$ cat src/rtl/load_store_unit_if.sv
// load_store_unit_if
// Groups the core-side request/response handshake and the data-memory
// port of the load/store unit.
//   slave  : the load/store unit's view (takes requests, drives memory)
//   master : the environment's view (core + data memory)
// Signals:
//   req_valid/req_ready/req_we/req_funct3/req_addr/req_wdata : request
//   resp_valid/resp_rdata/resp_err                           : response
//   mem_we/mem_addr/mem_din/mem_dout                         : data memory
interface load_store_unit_if;
    logic        req_valid;
    logic        req_ready;
    logic        req_we;
    logic [2:0]  req_funct3;
    logic [31:0] req_addr;
    logic [31:0] req_wdata;
    logic        resp_valid;
    logic [31:0] resp_rdata;
    logic        resp_err;
    logic        mem_we;
    logic [31:0] mem_addr;
    logic [31:0] mem_din;
    logic [31:0] mem_dout;

    modport slave (
        input  req_valid, req_we, req_funct3, req_addr, req_wdata, mem_dout,
        output req_ready, resp_valid, resp_rdata, resp_err, mem_we, mem_addr, mem_din
    );

    modport master (
        output req_valid, req_we, req_funct3, req_addr, req_wdata, mem_dout,
        input  req_ready, resp_valid, resp_rdata, resp_err, mem_we, mem_addr, mem_din
    );
endinterface

$ cat src/rtl/load_store_unit.sv
// load_store_unit
// Bridges the core memory stage to a word-only data memory with a
// registered address and a write one cycle after the address is sampled.
// Loads do lane extraction with sign/zero extension; byte/half stores are
// done as read-modify-write.
// Ports:
//   clk  : clock, rising edge
//   rst  : asynchronous active-high reset
//   bus  : load_store_unit_if.slave (request, response and memory signals)
// Parameter:
//   ADDRW : byte-address bits forwarded to memory; upper mem_addr bits are 0
// Build option:
//   MISALIGN_TRAP_EN defined   -> misaligned half/word accesses return
//                                 resp_err=1 one cycle after accept
//   MISALIGN_TRAP_EN undefined -> offending low address bits are ignored,
//                                 resp_err is tied 0
//
// state       | meaning
// ------------+----------------------------------------------------
// S_IDLE      | ready for a request, memory follows req_* directly
// S_LD_WAIT   | load word on mem_dout, extract lane into resp_rdata
// S_ST_COMMIT | word store: memory writes this cycle
// S_RMW_READ  | old word on mem_dout, merge new lane into it
// S_RMW_WRITE | merged word written this cycle
module load_store_unit #(
    parameter int ADDRW = 8
) (
    input  logic             clk,
    input  logic             rst,
    load_store_unit_if.slave bus
);

    typedef enum logic [2:0] {
        S_IDLE,
        S_LD_WAIT,
        S_ST_COMMIT,
        S_RMW_READ,
        S_RMW_WRITE
    } state_t;

    state_t             state_q, state_d;
    logic [ADDRW-1:0]   addr_q, addr_d;
    logic [31:0]        wdata_q, wdata_d;
    logic [2:0]         f3_q, f3_d;
    logic [31:0]        merge_q, merge_d;
    logic [31:0]        rdata_q, rdata_d;
    logic               resp_valid_q, resp_valid_d;
`ifdef MISALIGN_TRAP_EN
    logic               resp_err_q, resp_err_d;
`endif

    logic               accept;
    logic [7:0]         ld_byte;
    logic [15:0]        ld_half;
    logic [31:0]        ld_result;
    logic [31:0]        merged;

    // funct3[1:0] carries the size; funct3[2] selects zero extension.
    // Codes 3, 6, 7 fall through to word.
    function automatic logic is_byte(input logic [2:0] f3);
        return f3[1:0] == 2'b00;
    endfunction

    function automatic logic is_half(input logic [2:0] f3);
        return f3[1:0] == 2'b01;
    endfunction

`ifdef MISALIGN_TRAP_EN
    function automatic logic misaligned(input logic [2:0] f3, input logic [1:0] a);
        if (is_byte(f3))
            return 1'b0;
        else if (is_half(f3))
            return a[0];
        else
            return a != 2'b00;
    endfunction
`endif

    function automatic logic [31:0] mem_address(input logic [ADDRW-1:0] a);
        return {{(32-ADDRW){1'b0}}, a};
    endfunction

    assign accept = bus.req_valid && (state_q == S_IDLE);

    // Lane extraction and store merge both work off the latched address.
    // Low bits below the access size are never consulted, which is what
    // gives the align-down behaviour when misalignment is not trapped.
    always_comb begin
        ld_byte = bus.mem_dout[{addr_q[1:0], 3'b000} +: 8];
        ld_half = addr_q[1] ? bus.mem_dout[31:16] : bus.mem_dout[15:0];
        if (is_byte(f3_q))
            ld_result = {{24{~f3_q[2] & ld_byte[7]}}, ld_byte};
        else if (is_half(f3_q))
            ld_result = {{16{~f3_q[2] & ld_half[15]}}, ld_half};
        else
            ld_result = bus.mem_dout;

        merged = bus.mem_dout;
        if (is_byte(f3_q))
            merged[{addr_q[1:0], 3'b000} +: 8] = wdata_q[7:0];
        else if (addr_q[1])
            merged[31:16] = wdata_q[15:0];
        else
            merged[15:0] = wdata_q[15:0];
    end

    always_comb begin
        state_d      = state_q;
        addr_d       = addr_q;
        wdata_d      = wdata_q;
        f3_d         = f3_q;
        merge_d      = merge_q;
        rdata_d      = rdata_q;
        resp_valid_d = 1'b0;
`ifdef MISALIGN_TRAP_EN
        resp_err_d   = 1'b0;
`endif
        bus.req_ready = 1'b0;
        bus.mem_we    = 1'b0;
        bus.mem_addr  = mem_address(addr_q);
        bus.mem_din   = wdata_q;

        case (state_q)
            S_IDLE: begin
                bus.req_ready = 1'b1;
                // Memory registers the address at the accept edge, so it must
                // see the live request rather than the latched copy.
                bus.mem_addr  = mem_address(bus.req_addr[ADDRW-1:0]);
                bus.mem_din   = bus.req_wdata;
                if (accept) begin
                    addr_d  = bus.req_addr[ADDRW-1:0];
                    wdata_d = bus.req_wdata;
                    f3_d    = bus.req_funct3;
`ifdef MISALIGN_TRAP_EN
                    if (misaligned(bus.req_funct3, bus.req_addr[1:0])) begin
                        resp_valid_d = 1'b1;
                        resp_err_d   = 1'b1;
                    end else
`endif
                    if (!bus.req_we)
                        state_d = S_LD_WAIT;
                    else if (is_byte(bus.req_funct3) || is_half(bus.req_funct3))
                        state_d = S_RMW_READ;
                    else
                        state_d = S_ST_COMMIT;
                end
            end
            S_LD_WAIT: begin
                rdata_d      = ld_result;
                resp_valid_d = 1'b1;
                state_d      = S_IDLE;
            end
            S_ST_COMMIT: begin
                bus.mem_we   = 1'b1;
                resp_valid_d = 1'b1;
                state_d      = S_IDLE;
            end
            S_RMW_READ: begin
                // Memory samples mem_din here and writes it in RMW_WRITE.
                bus.mem_din = merged;
                merge_d     = merged;
                state_d     = S_RMW_WRITE;
            end
            S_RMW_WRITE: begin
                bus.mem_we   = 1'b1;
                bus.mem_din  = merge_q;
                resp_valid_d = 1'b1;
                state_d      = S_IDLE;
            end
            default: state_d = S_IDLE;
        endcase
    end

    always_ff @(posedge clk or posedge rst) begin
        if (rst) begin
            state_q      <= S_IDLE;
            addr_q       <= '0;
            wdata_q      <= '0;
            f3_q         <= '0;
            merge_q      <= '0;
            rdata_q      <= '0;
            resp_valid_q <= 1'b0;
`ifdef MISALIGN_TRAP_EN
            resp_err_q   <= 1'b0;
`endif
        end else begin
            state_q      <= state_d;
            addr_q       <= addr_d;
            wdata_q      <= wdata_d;
            f3_q         <= f3_d;
            merge_q      <= merge_d;
            rdata_q      <= rdata_d;
            resp_valid_q <= resp_valid_d;
`ifdef MISALIGN_TRAP_EN
            resp_err_q   <= resp_err_d;
`endif
        end
    end

    assign bus.resp_valid = resp_valid_q;
    assign bus.resp_rdata = rdata_q;
`ifdef MISALIGN_TRAP_EN
    assign bus.resp_err   = resp_err_q;
`else
    assign bus.resp_err   = 1'b0;
`endif

endmodule
$ cat src/flat_wrapper.sv
// flat-port wrapper written by rule: the top's interface ports become plain ports
module load_store_unit_flat 
#(
    parameter int ADDRW = 8
)
  (clk, rst, bus_req_valid, bus_req_we, bus_req_funct3, bus_req_addr, bus_req_wdata, bus_mem_dout, bus_req_ready, bus_resp_valid, bus_resp_rdata, bus_resp_err, bus_mem_we, bus_mem_addr, bus_mem_din);
  load_store_unit_if bus_i ();
  input  logic clk;
  input  logic rst;
  input wire logic [$bits(bus_i.req_valid)-1:0] bus_req_valid;
  input wire logic [$bits(bus_i.req_we)-1:0] bus_req_we;
  input wire logic [$bits(bus_i.req_funct3)-1:0] bus_req_funct3;
  input wire logic [$bits(bus_i.req_addr)-1:0] bus_req_addr;
  input wire logic [$bits(bus_i.req_wdata)-1:0] bus_req_wdata;
  input wire logic [$bits(bus_i.mem_dout)-1:0] bus_mem_dout;
  output wire logic [$bits(bus_i.req_ready)-1:0] bus_req_ready;
  output wire logic [$bits(bus_i.resp_valid)-1:0] bus_resp_valid;
  output wire logic [$bits(bus_i.resp_rdata)-1:0] bus_resp_rdata;
  output wire logic [$bits(bus_i.resp_err)-1:0] bus_resp_err;
  output wire logic [$bits(bus_i.mem_we)-1:0] bus_mem_we;
  output wire logic [$bits(bus_i.mem_addr)-1:0] bus_mem_addr;
  output wire logic [$bits(bus_i.mem_din)-1:0] bus_mem_din;
  assign bus_i.req_valid = bus_req_valid;
  assign bus_i.req_we = bus_req_we;
  assign bus_i.req_funct3 = bus_req_funct3;
  assign bus_i.req_addr = bus_req_addr;
  assign bus_i.req_wdata = bus_req_wdata;
  assign bus_i.mem_dout = bus_mem_dout;
  assign bus_req_ready = bus_i.req_ready;
  assign bus_resp_valid = bus_i.resp_valid;
  assign bus_resp_rdata = bus_i.resp_rdata;
  assign bus_resp_err = bus_i.resp_err;
  assign bus_mem_we = bus_i.mem_we;
  assign bus_mem_addr = bus_i.mem_addr;
  assign bus_mem_din = bus_i.mem_din;
  load_store_unit #(.ADDRW(ADDRW)) u_core (.clk(clk), .rst(rst), .bus(bus_i));
endmodule
$ cat config.mk
export PLATFORM = ihp-sg13g2
export DESIGN_NAME = load_store_unit_flat
export DESIGN_NICKNAME = d
export VERILOG_FILES = /design/src/rtl/load_store_unit_if.sv /design/src/rtl/load_store_unit.sv /design/src/flat_wrapper.sv
export SDC_FILE = /design/constraint.sdc
export NUM_CORES = 1
export LEC_CHECK = 0
export BUFFER_PORTS_ARGS = -buffer_cell sg13g2_buf_2
export CORE_UTILIZATION = 50
export CTS_BUF_LIST = sg13g2_buf_4 sg13g2_buf_8
export CTS_CLUSTER_SIZE = 5
export DETAILED_ROUTE_END_ITERATION = 8
export GPL_TIMING_DRIVEN = 0
export PLACE_DENSITY = 0.89
export REMOVE_ABC_BUFFERS = 1
export SETUP_SLACK_MARGIN = 0.15
export SLEW_MARGIN = 20
export SYNTH_ARGS = -nofsm -noshare
export SYNTH_HDL_FRONTEND = slang
export SYNTH_SLANG_ARGS = --single-unit
$ cat constraint.sdc
create_clock -name clk -period 2.8 [get_ports clk]
set_clock_uncertainty 0.2 [all_clocks]
set_input_delay 0.42 -clock clk [delete_from_list [all_inputs] [get_ports clk]]
set_output_delay 0.42 -clock clk [all_outputs]
set_load 0.02 [all_outputs]
==> run_results.csv, run 1 <==
group,metric,value,unit
yosys,yosysWarnings,1,
sta,period_share,0.924,
route,dr_wl_metal3,15200,microns
clock_network,cts_tree,"done",
cells_and_area,instances_no_fill,958,
critical_path,cp_slowest_cell,"buf_2",
yosys,synthCells,747,
floorplan,ioPinCount,203,
route,ant_nets,0,
critical_path,worstSetupStartpointType,"register",
yosys,ys_types,29,
floorplan,initial_core_util,0.510,
route,vias,6291,
route,drtIter0Drc,484,
sta,slew_headroom,0.790,
yosys,synth_flop_cell,"dfrbpq_1",
sta,period_needed,2.59,ns
flow_run,drv_cap,0,
global_routing,antenna_found_initial,0,
yosys,synth_seq_area_share,0.438,
place,place_congestion,0.598,
run_status,run_status,"finished, violations left",
sta,fin_hold_ws,0.0832,ns
route,drt-metal2-wl,16300,microns
global_routing,grt_pass1_wl,49200,microns
cells_and_area,regArea,0.00544,sq mm
critical_path,cp_max_fo,8,
global_routing,grt_usage,0.120,
yosys,yosys.area.top_type,"dfrbpq_1",
yosys,synth_commonest_cells,"dfrbpq_1 (111), mux2_1 (90), nand2_1 (75)",
clock_network,cts_made_buffers,17,
clock_network,h-tree-depth,4,
clock_network,cts.sinks,111,
run_status,violations,"max-fanout violations",
place,place_inst,937,
global_routing,grt_start_max_net_pins,17,
route,wl_metal4,1710,microns
sta,slew_viol_final,0,
route,wirelength,33300,microns
critical_path,cp.required,2.18,ns
cells_and_area,layout-drive-gt1-share,0.207,
floorplan,die_x,193,microns
clock_network,clock_path_buffers,2,
yosys,syn_area,0.0124,sq mm
global_routing,grt_pass1_vias,6406,
floorplan,die_area,0.0371,sq mm
clock_network,insertion_delay,0.24,ns
floorplan,die_y,193,microns
cells_and_area,multiInputGateArea,0.00575,sq mm
cells_and_area,syn_to_final_growth,14.5,%
critical_path,critPathMostFrequentCell,"buf_2",
power,vdd_drop_max,8830,uV
sta,rsz0062_at_grt,"yes",
route,highest_layer,"Metal4",
critical_path,path_buf_inv,7,
yosys,synth_area_per_cell,16.6,sq um
critical_path,critical_path.top_delay_family,"buffers and inverters",
place,dpl.hpwl,26500,microns
sta,max_clock_freq,387,MHz
yosys,synth_area_leaders,"dfrbpq_1 (44%), mux2_1 (13%), a21o_1 (5.0%)",
route,vias_per_cell,6.57,
power,p_per_area,382,mW/mm^2
clock_network,path_clk_slew,0.03,ns
cells_and_area,nFillCells,1311,
sta,drv_fanout,1,
critical_path,crit_arrival,1.97,ns
place,place.port_buffers,153,
floorplan,tap-cell-count,0,
yosys,synth-seq-cells,111,
route,drc_errors,0,
route,first_pass_iters,4,
cells_and_area,fin_nets,1062,
cells_and_area,antenna_cells,0,
critical_path,cpPeakStageDelay,0.20,ns
route,wl_per_cell,34.7,microns
sta,finalHoldViolCount,0,
global_routing,grt.overflow.total,0,
power,leakage,716,nW
yosys,synth.most_common_cell,"dfrbpq_1",
clock_network,root_buffer,"buf_8",
hold_path,hp-class,"reg -> reg",
floorplan,num_rows,41,
yosys,synth_top_area_frac,0.438,
floorplan,core,0.0243,sq mm
sta,tightest_slew,0.526,ns
critical_path,crit_type,"reg -> out",
critical_path,crit_chain,"buf_1 -> buf_2 -> buf_2 -> nor2_2 -> buf_1 -> buf_2 -> buf_2 -> a221oi_1 -> a21o_1 -> buf_2",
critical_path,critPathCaptureType,"output pin",
sta,setup_viol_count_final,0,
-- layout make-up --
| cell class | instances | share of cell area |
|---|---|---|
| multi-input cells | 507 | 0.405 |
| flip-flops and latches | 111 | 0.383 |
| repair buffers | 262 | 0.157 |
| clock buffers | 17 | 0.0282 |
| inverters | 35 | 0.0138 |
| tie cells | 25 | 0.0128 |
| clock inverters | 1 | 0.000383 |
-- final timing paths --
check,start,to,cells past startpoint,slack (ns)
worst max-delay path,u_core.state_q[0]$_DFFE_PP0P_,bus_mem_din[2],10,0.21
worst min-delay path,u_core.bus.resp_rdata[3]$_DFFE_PP0P_,u_core.bus.resp_rdata[3]$_DFFE_PP0P_,2,0.08
min in group asynchronous,rst,u_core.wdata_q[25]$_DFFE_PP0P_,3,0.45
max in group asynchronous,rst,u_core.bus.resp_rdata[10]$_DFFE_PP0P_,5,1.38
worst min register to register,u_core.bus.resp_rdata[3]$_DFFE_PP0P_,u_core.bus.resp_rdata[3]$_DFFE_PP0P_,2,0.08
worst max register to register,u_core.state_q[0]$_DFFE_PP0P_,u_core.bus.resp_rdata[29]$_DFFE_PP0P_,10,0.58
-- flip-flops by register name, summed over array words and instances (netlist names) --
register,flops
u_core.bus.resp_valid,1
u_core.f3_q,3
u_core.state_q,3
u_core.merge_q,32
u_core.bus.resp_rdata,32
u_core.wdata_q,32
u_core.addr_q,8
-- per-stage QoR --
stage | power, mW | util | setup TNS [ns] | setup WS (ns) | area, sq um
final | 5.42 | 0.584 | 0 | 0.213 | 14200
after global routing | 5.64 | 0.584 | 0 | 0.118 | 14200
after CTS | 5.41 | 0.582 | 0 | 0.156 | 14200
after detailed placement | 4.57 | 0.564 | -0.0184 | -0.0184 | 13700
after global placement | 4.50 | 0.532 | -153.77 | -1.26 | 12900
after floorplan | 3.99 | - | -7.98 | -0.183 | 11600
-- worst min-delay path, delay by kind of cell, from the launching register on --
family	cells	cell delay, ns
AND/OR/NAND/NOR	1	0.04
AO/OA/AOI/OAI	1	0.04
flip-flops	1	0.18
-- metal layers --
metal | vias to the layer above | GRT usage
Metal2 | 2944 | 0.294
Metal5 | - | 0
Metal4 | 0 | 0.00277
Metal3 | 282 | 0.192
Metal1 | 3065 | -
-- repair_timing --
action,in CTS,in global routing
pin swaps,1,3
hold buffers,0,0
resized for setup,10,10
setup buffers,1,2
setup endpoints to repair,27,26
-- placed cells by master, fill, tap and decap left out, drive strengths merged, types with 30 or more instances in the layout --
cell type / count
buf: 279
o21ai: 43
nand2: 75
nand3: 41
a22oi: 32
nor2: 30
a221oi: 32
inv: 36
nand2b: 59
mux2: 90
a21o: 49
dfrbpq: 111
-- power by group --
group          switching [mW]  internal [mW]
Sequential              0.200           2.82
Combinational           0.823          0.746
Clock                   0.387          0.444
Total                    1.41           4.01
-- cells by family (layout without fill, tap and decap cells) --
| family | count (synthesis) | in the layout | synth area share |
|---|---|---|---|
| AOI/OAI and AO/OA | 169 | 169 | 0.157 |
| buffers and inverters | 128 | 315 | 0.0988 |
| DFF | 111 | 111 | 0.438 |
| muxes | 92 | 92 | 0.138 |
| other | 1 | 25 | 0.000585 |
| and+or+nand+nor | 246 | 246 | 0.168 |
No activity file was read; power rests on OpenSTA's default activity.
==> run 2, diff against run 1 <==
--- a/config.mk
+++ b/config.mk
@@ -5,6 +5,7 @@
 export SDC_FILE = /design/constraint.sdc
 export NUM_CORES = 1
 export LEC_CHECK = 0
+export ABC_AREA = 1
 export BUFFER_PORTS_ARGS = -buffer_cell sg13g2_buf_2
 export CORE_UTILIZATION = 50
 export CTS_BUF_LIST = sg13g2_buf_4 sg13g2_buf_8
==> run_results.csv, run 2 <==
group,metric,value,unit
run_status,run_status,"finished, violations left",
run_status,violations,"max-fanout violations",
global_routing,grt.overflow.total,0,
clock_network,insertion_delay,0.24,ns
hold_path,hp-class,"reg -> reg",
yosys,synthMuxAreaShare,0.0505,
yosys,synth_area_leaders,"dfrbpq_1 (46%), nand2_1 (8.4%), a21oi_1 (5.2%)",
yosys,synth-seq-cells,111,
floorplan,die_x,189,microns
clock_network,clock_path_buffers,2,
flow_run,drv_cap,0,
power,seqPwrFrac,0.571,
critical_path,regToRegSetupSlack,0.42,ns
cells_and_area,syn_to_final_growth,16.4,%
yosys,yosys.area.top_type,"dfrbpq_1",
yosys,synth_top_area_frac,0.459,
yosys,synth_comb_area_leader,"simple AND/OR/NAND/NOR gates",
sta,tightest_slew,0.304,ns
yosys,synth_commonest_cells,"nand2_1 (137), dfrbpq_1 (111), a21oi_1 (68), o21ai_1 (68), inv_1 (59)",
floorplan,die_y,189,microns
clock_network,path_clk_slew,0.03,ns
yosys,ys_types,27,
critical_path,crit_end,"bus_mem_din[27]",
critical_path,reg2reg_to,"u_core.wdata_q[6]$_DFFE_PP0P_",
route,wirelength,31700,microns
global_routing,grt_pass1_wl,47300,microns
place,place_inst,991,
clock_network,cts_tree,"done",
sta,period_share,0.878,
cells_and_area,instances_no_fill,1011,
critical_path,cpPeakStageDelay,0.22,ns
clock_network,root_buffer,"buf_8",
critical_path,critPathCaptureType,"output pin",
clock_network,hold_buffers,0,
power,switching_share,0.269,
power,switchingPower,1.39,mW
critical_path,crit_arrival,1.84,ns
floorplan,num_rows,40,
yosys,synth.most_common_cell,"nand2_1",
place,dpl.hpwl,25600,microns
power,pwr-share-comb,0.270,
critical_path,cp_slowest_cell,"dfrbpq_1",
sta,drv_fanout,1,
cells_and_area,antenna_cells,0,
route,first_pass_iters,4,
global_routing,grt_usage,0.118,
route,drc_errors,0,
critical_path,reg2reg_from,"u_core.state_q[1]$_DFFE_PP0P_",
sta,setup_viol_count_final,0,
critical_path,worstSetupStartpointType,"register",
floorplan,initial_core_util,0.511,
sta,fin_hold_ws,0.0933,ns
sta,finalHoldViolCount,0,
power,clkPwrFrac,0.160,
yosys,synth_flop_cell,"dfrbpq_1",
critical_path,cp_max_fo,8,
floorplan,die_area,0.0357,sq mm
route,vias_per_cell,6.43,
place,place.port_buffers,153,
floorplan,tap-cell-count,0,
sta,slew_viol_final,0,
floorplan,ioPinCount,203,
power,finalPower,5.18,mW
clock_network,cts_made_buffers,17,
power,p_per_area,376,mW/mm^2
clock_network,cts.sinks,111,
cells_and_area,layout-drive-gt1-share,0.207,
cells_and_area,final_common_cell,"buf_2",
power,p_int,3.79,mW
route,wl_metal4,2220,microns
yosys,yosysWarnings,1,
route,drtIter0Drc,441,
sta,max_clock_freq,407,MHz
yosys,synth_compound_area_frac,0.187,
floorplan,core,0.0232,sq mm
critical_path,cp.required,2.18,ns
route,ant_nets,0,
global_routing,grt_start_max_net_pins,17,
critical_path,critPathMostFrequentCell,"buf_1",
critical_path,crit_type,"reg -> out",
cells_and_area,fin_nets,1115,
sta,slew_headroom,0.879,
route,dr_wl_metal3,14900,microns
yosys,syn_area,0.0119,sq mm
route,drt-metal2-wl,14500,microns
place,place_congestion,0.560,
sta,finalSetupTns,0,ns
power,leakage,669,nW
cells_and_area,nFillCells,1249,
global_routing,antenna_found_initial,0,
yosys,synth_seq_area_share,0.459,
critical_path,crit_chain,"buf_1 -> nand2_2 -> inv_1 -> buf_1 -> buf_1 -> buf_1 -> a21oi_1 -> o21ai_1 -> a21o_1 -> nand2_1 -> buf_2",
power,vdd_drop_max,5170,uV
yosys,synthSimpleGateAreaFrac,0.205,
route,wl_per_cell,31.3,microns
sta,period_needed,2.46,ns
yosys,synth_area_per_cell,15.0,sq um
cells_and_area,layout_common_cells,"buf_2 (160), nand2_1 (137), dfrbpq_1 (111)",
yosys,synthCells,788,
critical_path,startpoint,"u_core.addr_q[1]$_DFFE_PP0P_",
cells_and_area,postLayoutCoreUtil,0.594,
clock_network,h-tree-depth,4,
sta,rsz0062_at_grt,"no",
global_routing,grt_pass1_vias,6539,
critical_path,worst_r2r_path_depth,9,
yosys,synth_xor_area_frac,0,
route,vias,6504,
==> run 2: worst min path at each step <==
stage                     slack [ns]                            from                             end  depth (start not counted)
final                           0.09    u_core.addr_q[5]$_DFFE_PP0P_    u_core.addr_q[5]$_DFFE_PP0P_                          2
after global routing            0.11  u_core.merge_q[20]$_DFFE_PP0P_  u_core.merge_q[20]$_DFFE_PP0P_                          2
after CTS                        0.1    u_core.addr_q[5]$_DFFE_PP0P_    u_core.addr_q[5]$_DFFE_PP0P_                          2
after detailed placement        0.09    u_core.addr_q[6]$_DFFE_PP0P_    u_core.addr_q[6]$_DFFE_PP0P_                          2
after global placement          0.08    u_core.addr_q[3]$_DFFE_PP0P_    u_core.addr_q[3]$_DFFE_PP0P_                          2
after floorplan                 0.07    u_core.addr_q[2]$_DFFE_PP0P_    u_core.addr_q[2]$_DFFE_PP0P_                          2
==> run 2: metal layers <==
layer | vias up | GRT usage | share of wire
Metal1 | 3176 | - | -
Metal2 | 2978 | 0.274 | 0.46
Metal3 | 346 | 0.200 | 0.47
Metal4 | 4 | 0.00625 | 0.070
Metal5 | - | 0 | 0.0013
==> run 2: logic make-up (layout without fill, tap and decap cells) <==
kind of cell           count (synthesis)  in the layout
multiplexers                          33             33
other                                  1             25
flip-flops                           111            111
buffers and inverters                142            341
AND/OR/NAND/NOR                      286            286
AO/OA/AOI/OAI                        215            215
==> run 2: critical path, delay by kind of cell (launching register included) <==
kind	cells	cell delay, ns
compound gates	3	0.34
buf+inv	6	0.88
flops	1	0.22
simple gates	2	0.18
==> run 2: power groups by stage <==
stage                     sequential [mW]  combinational (mW)  clock, mW
final                                2.96                1.40      0.828
after global routing                 2.99                1.52      0.894
after CTS                            2.95                1.39      0.833
after detailed placement             2.97                1.39          0
after global placement               2.97                1.30          0
after floorplan                      3.03               0.755          0
==> run 2: layout make-up <==
class	instances	area (sq um)	area share
clock buffer	17	401	0.0290
clock inverter	1	5.44	0.000394
inverter	62	343	0.0248
multi-input combinational	534	5250	0.380
tie	25	181	0.0131
sequential	111	5440	0.394
timing repair buffer	261	2180	0.158
==> run 2: through the flow <==
| step | area [sq um] | setup slack (ns) |
|---|---|---|
| floorplan | 11200 | -0.389 |
| global placement | 12600 | -1.96 |
| global route | 13800 | 0.177 |
| detailed placement | 13400 | 0.223 |
| CTS | 13800 | 0.199 |
| finish | 13800 | 0.342 |
==> run 2: timing repair <==
item / CTS / global route
endpoints found under the setup margin: 8 / 21
pin swaps: 0 / 1
setup buffers: 1 / 1
resized for setup: 2 / 5
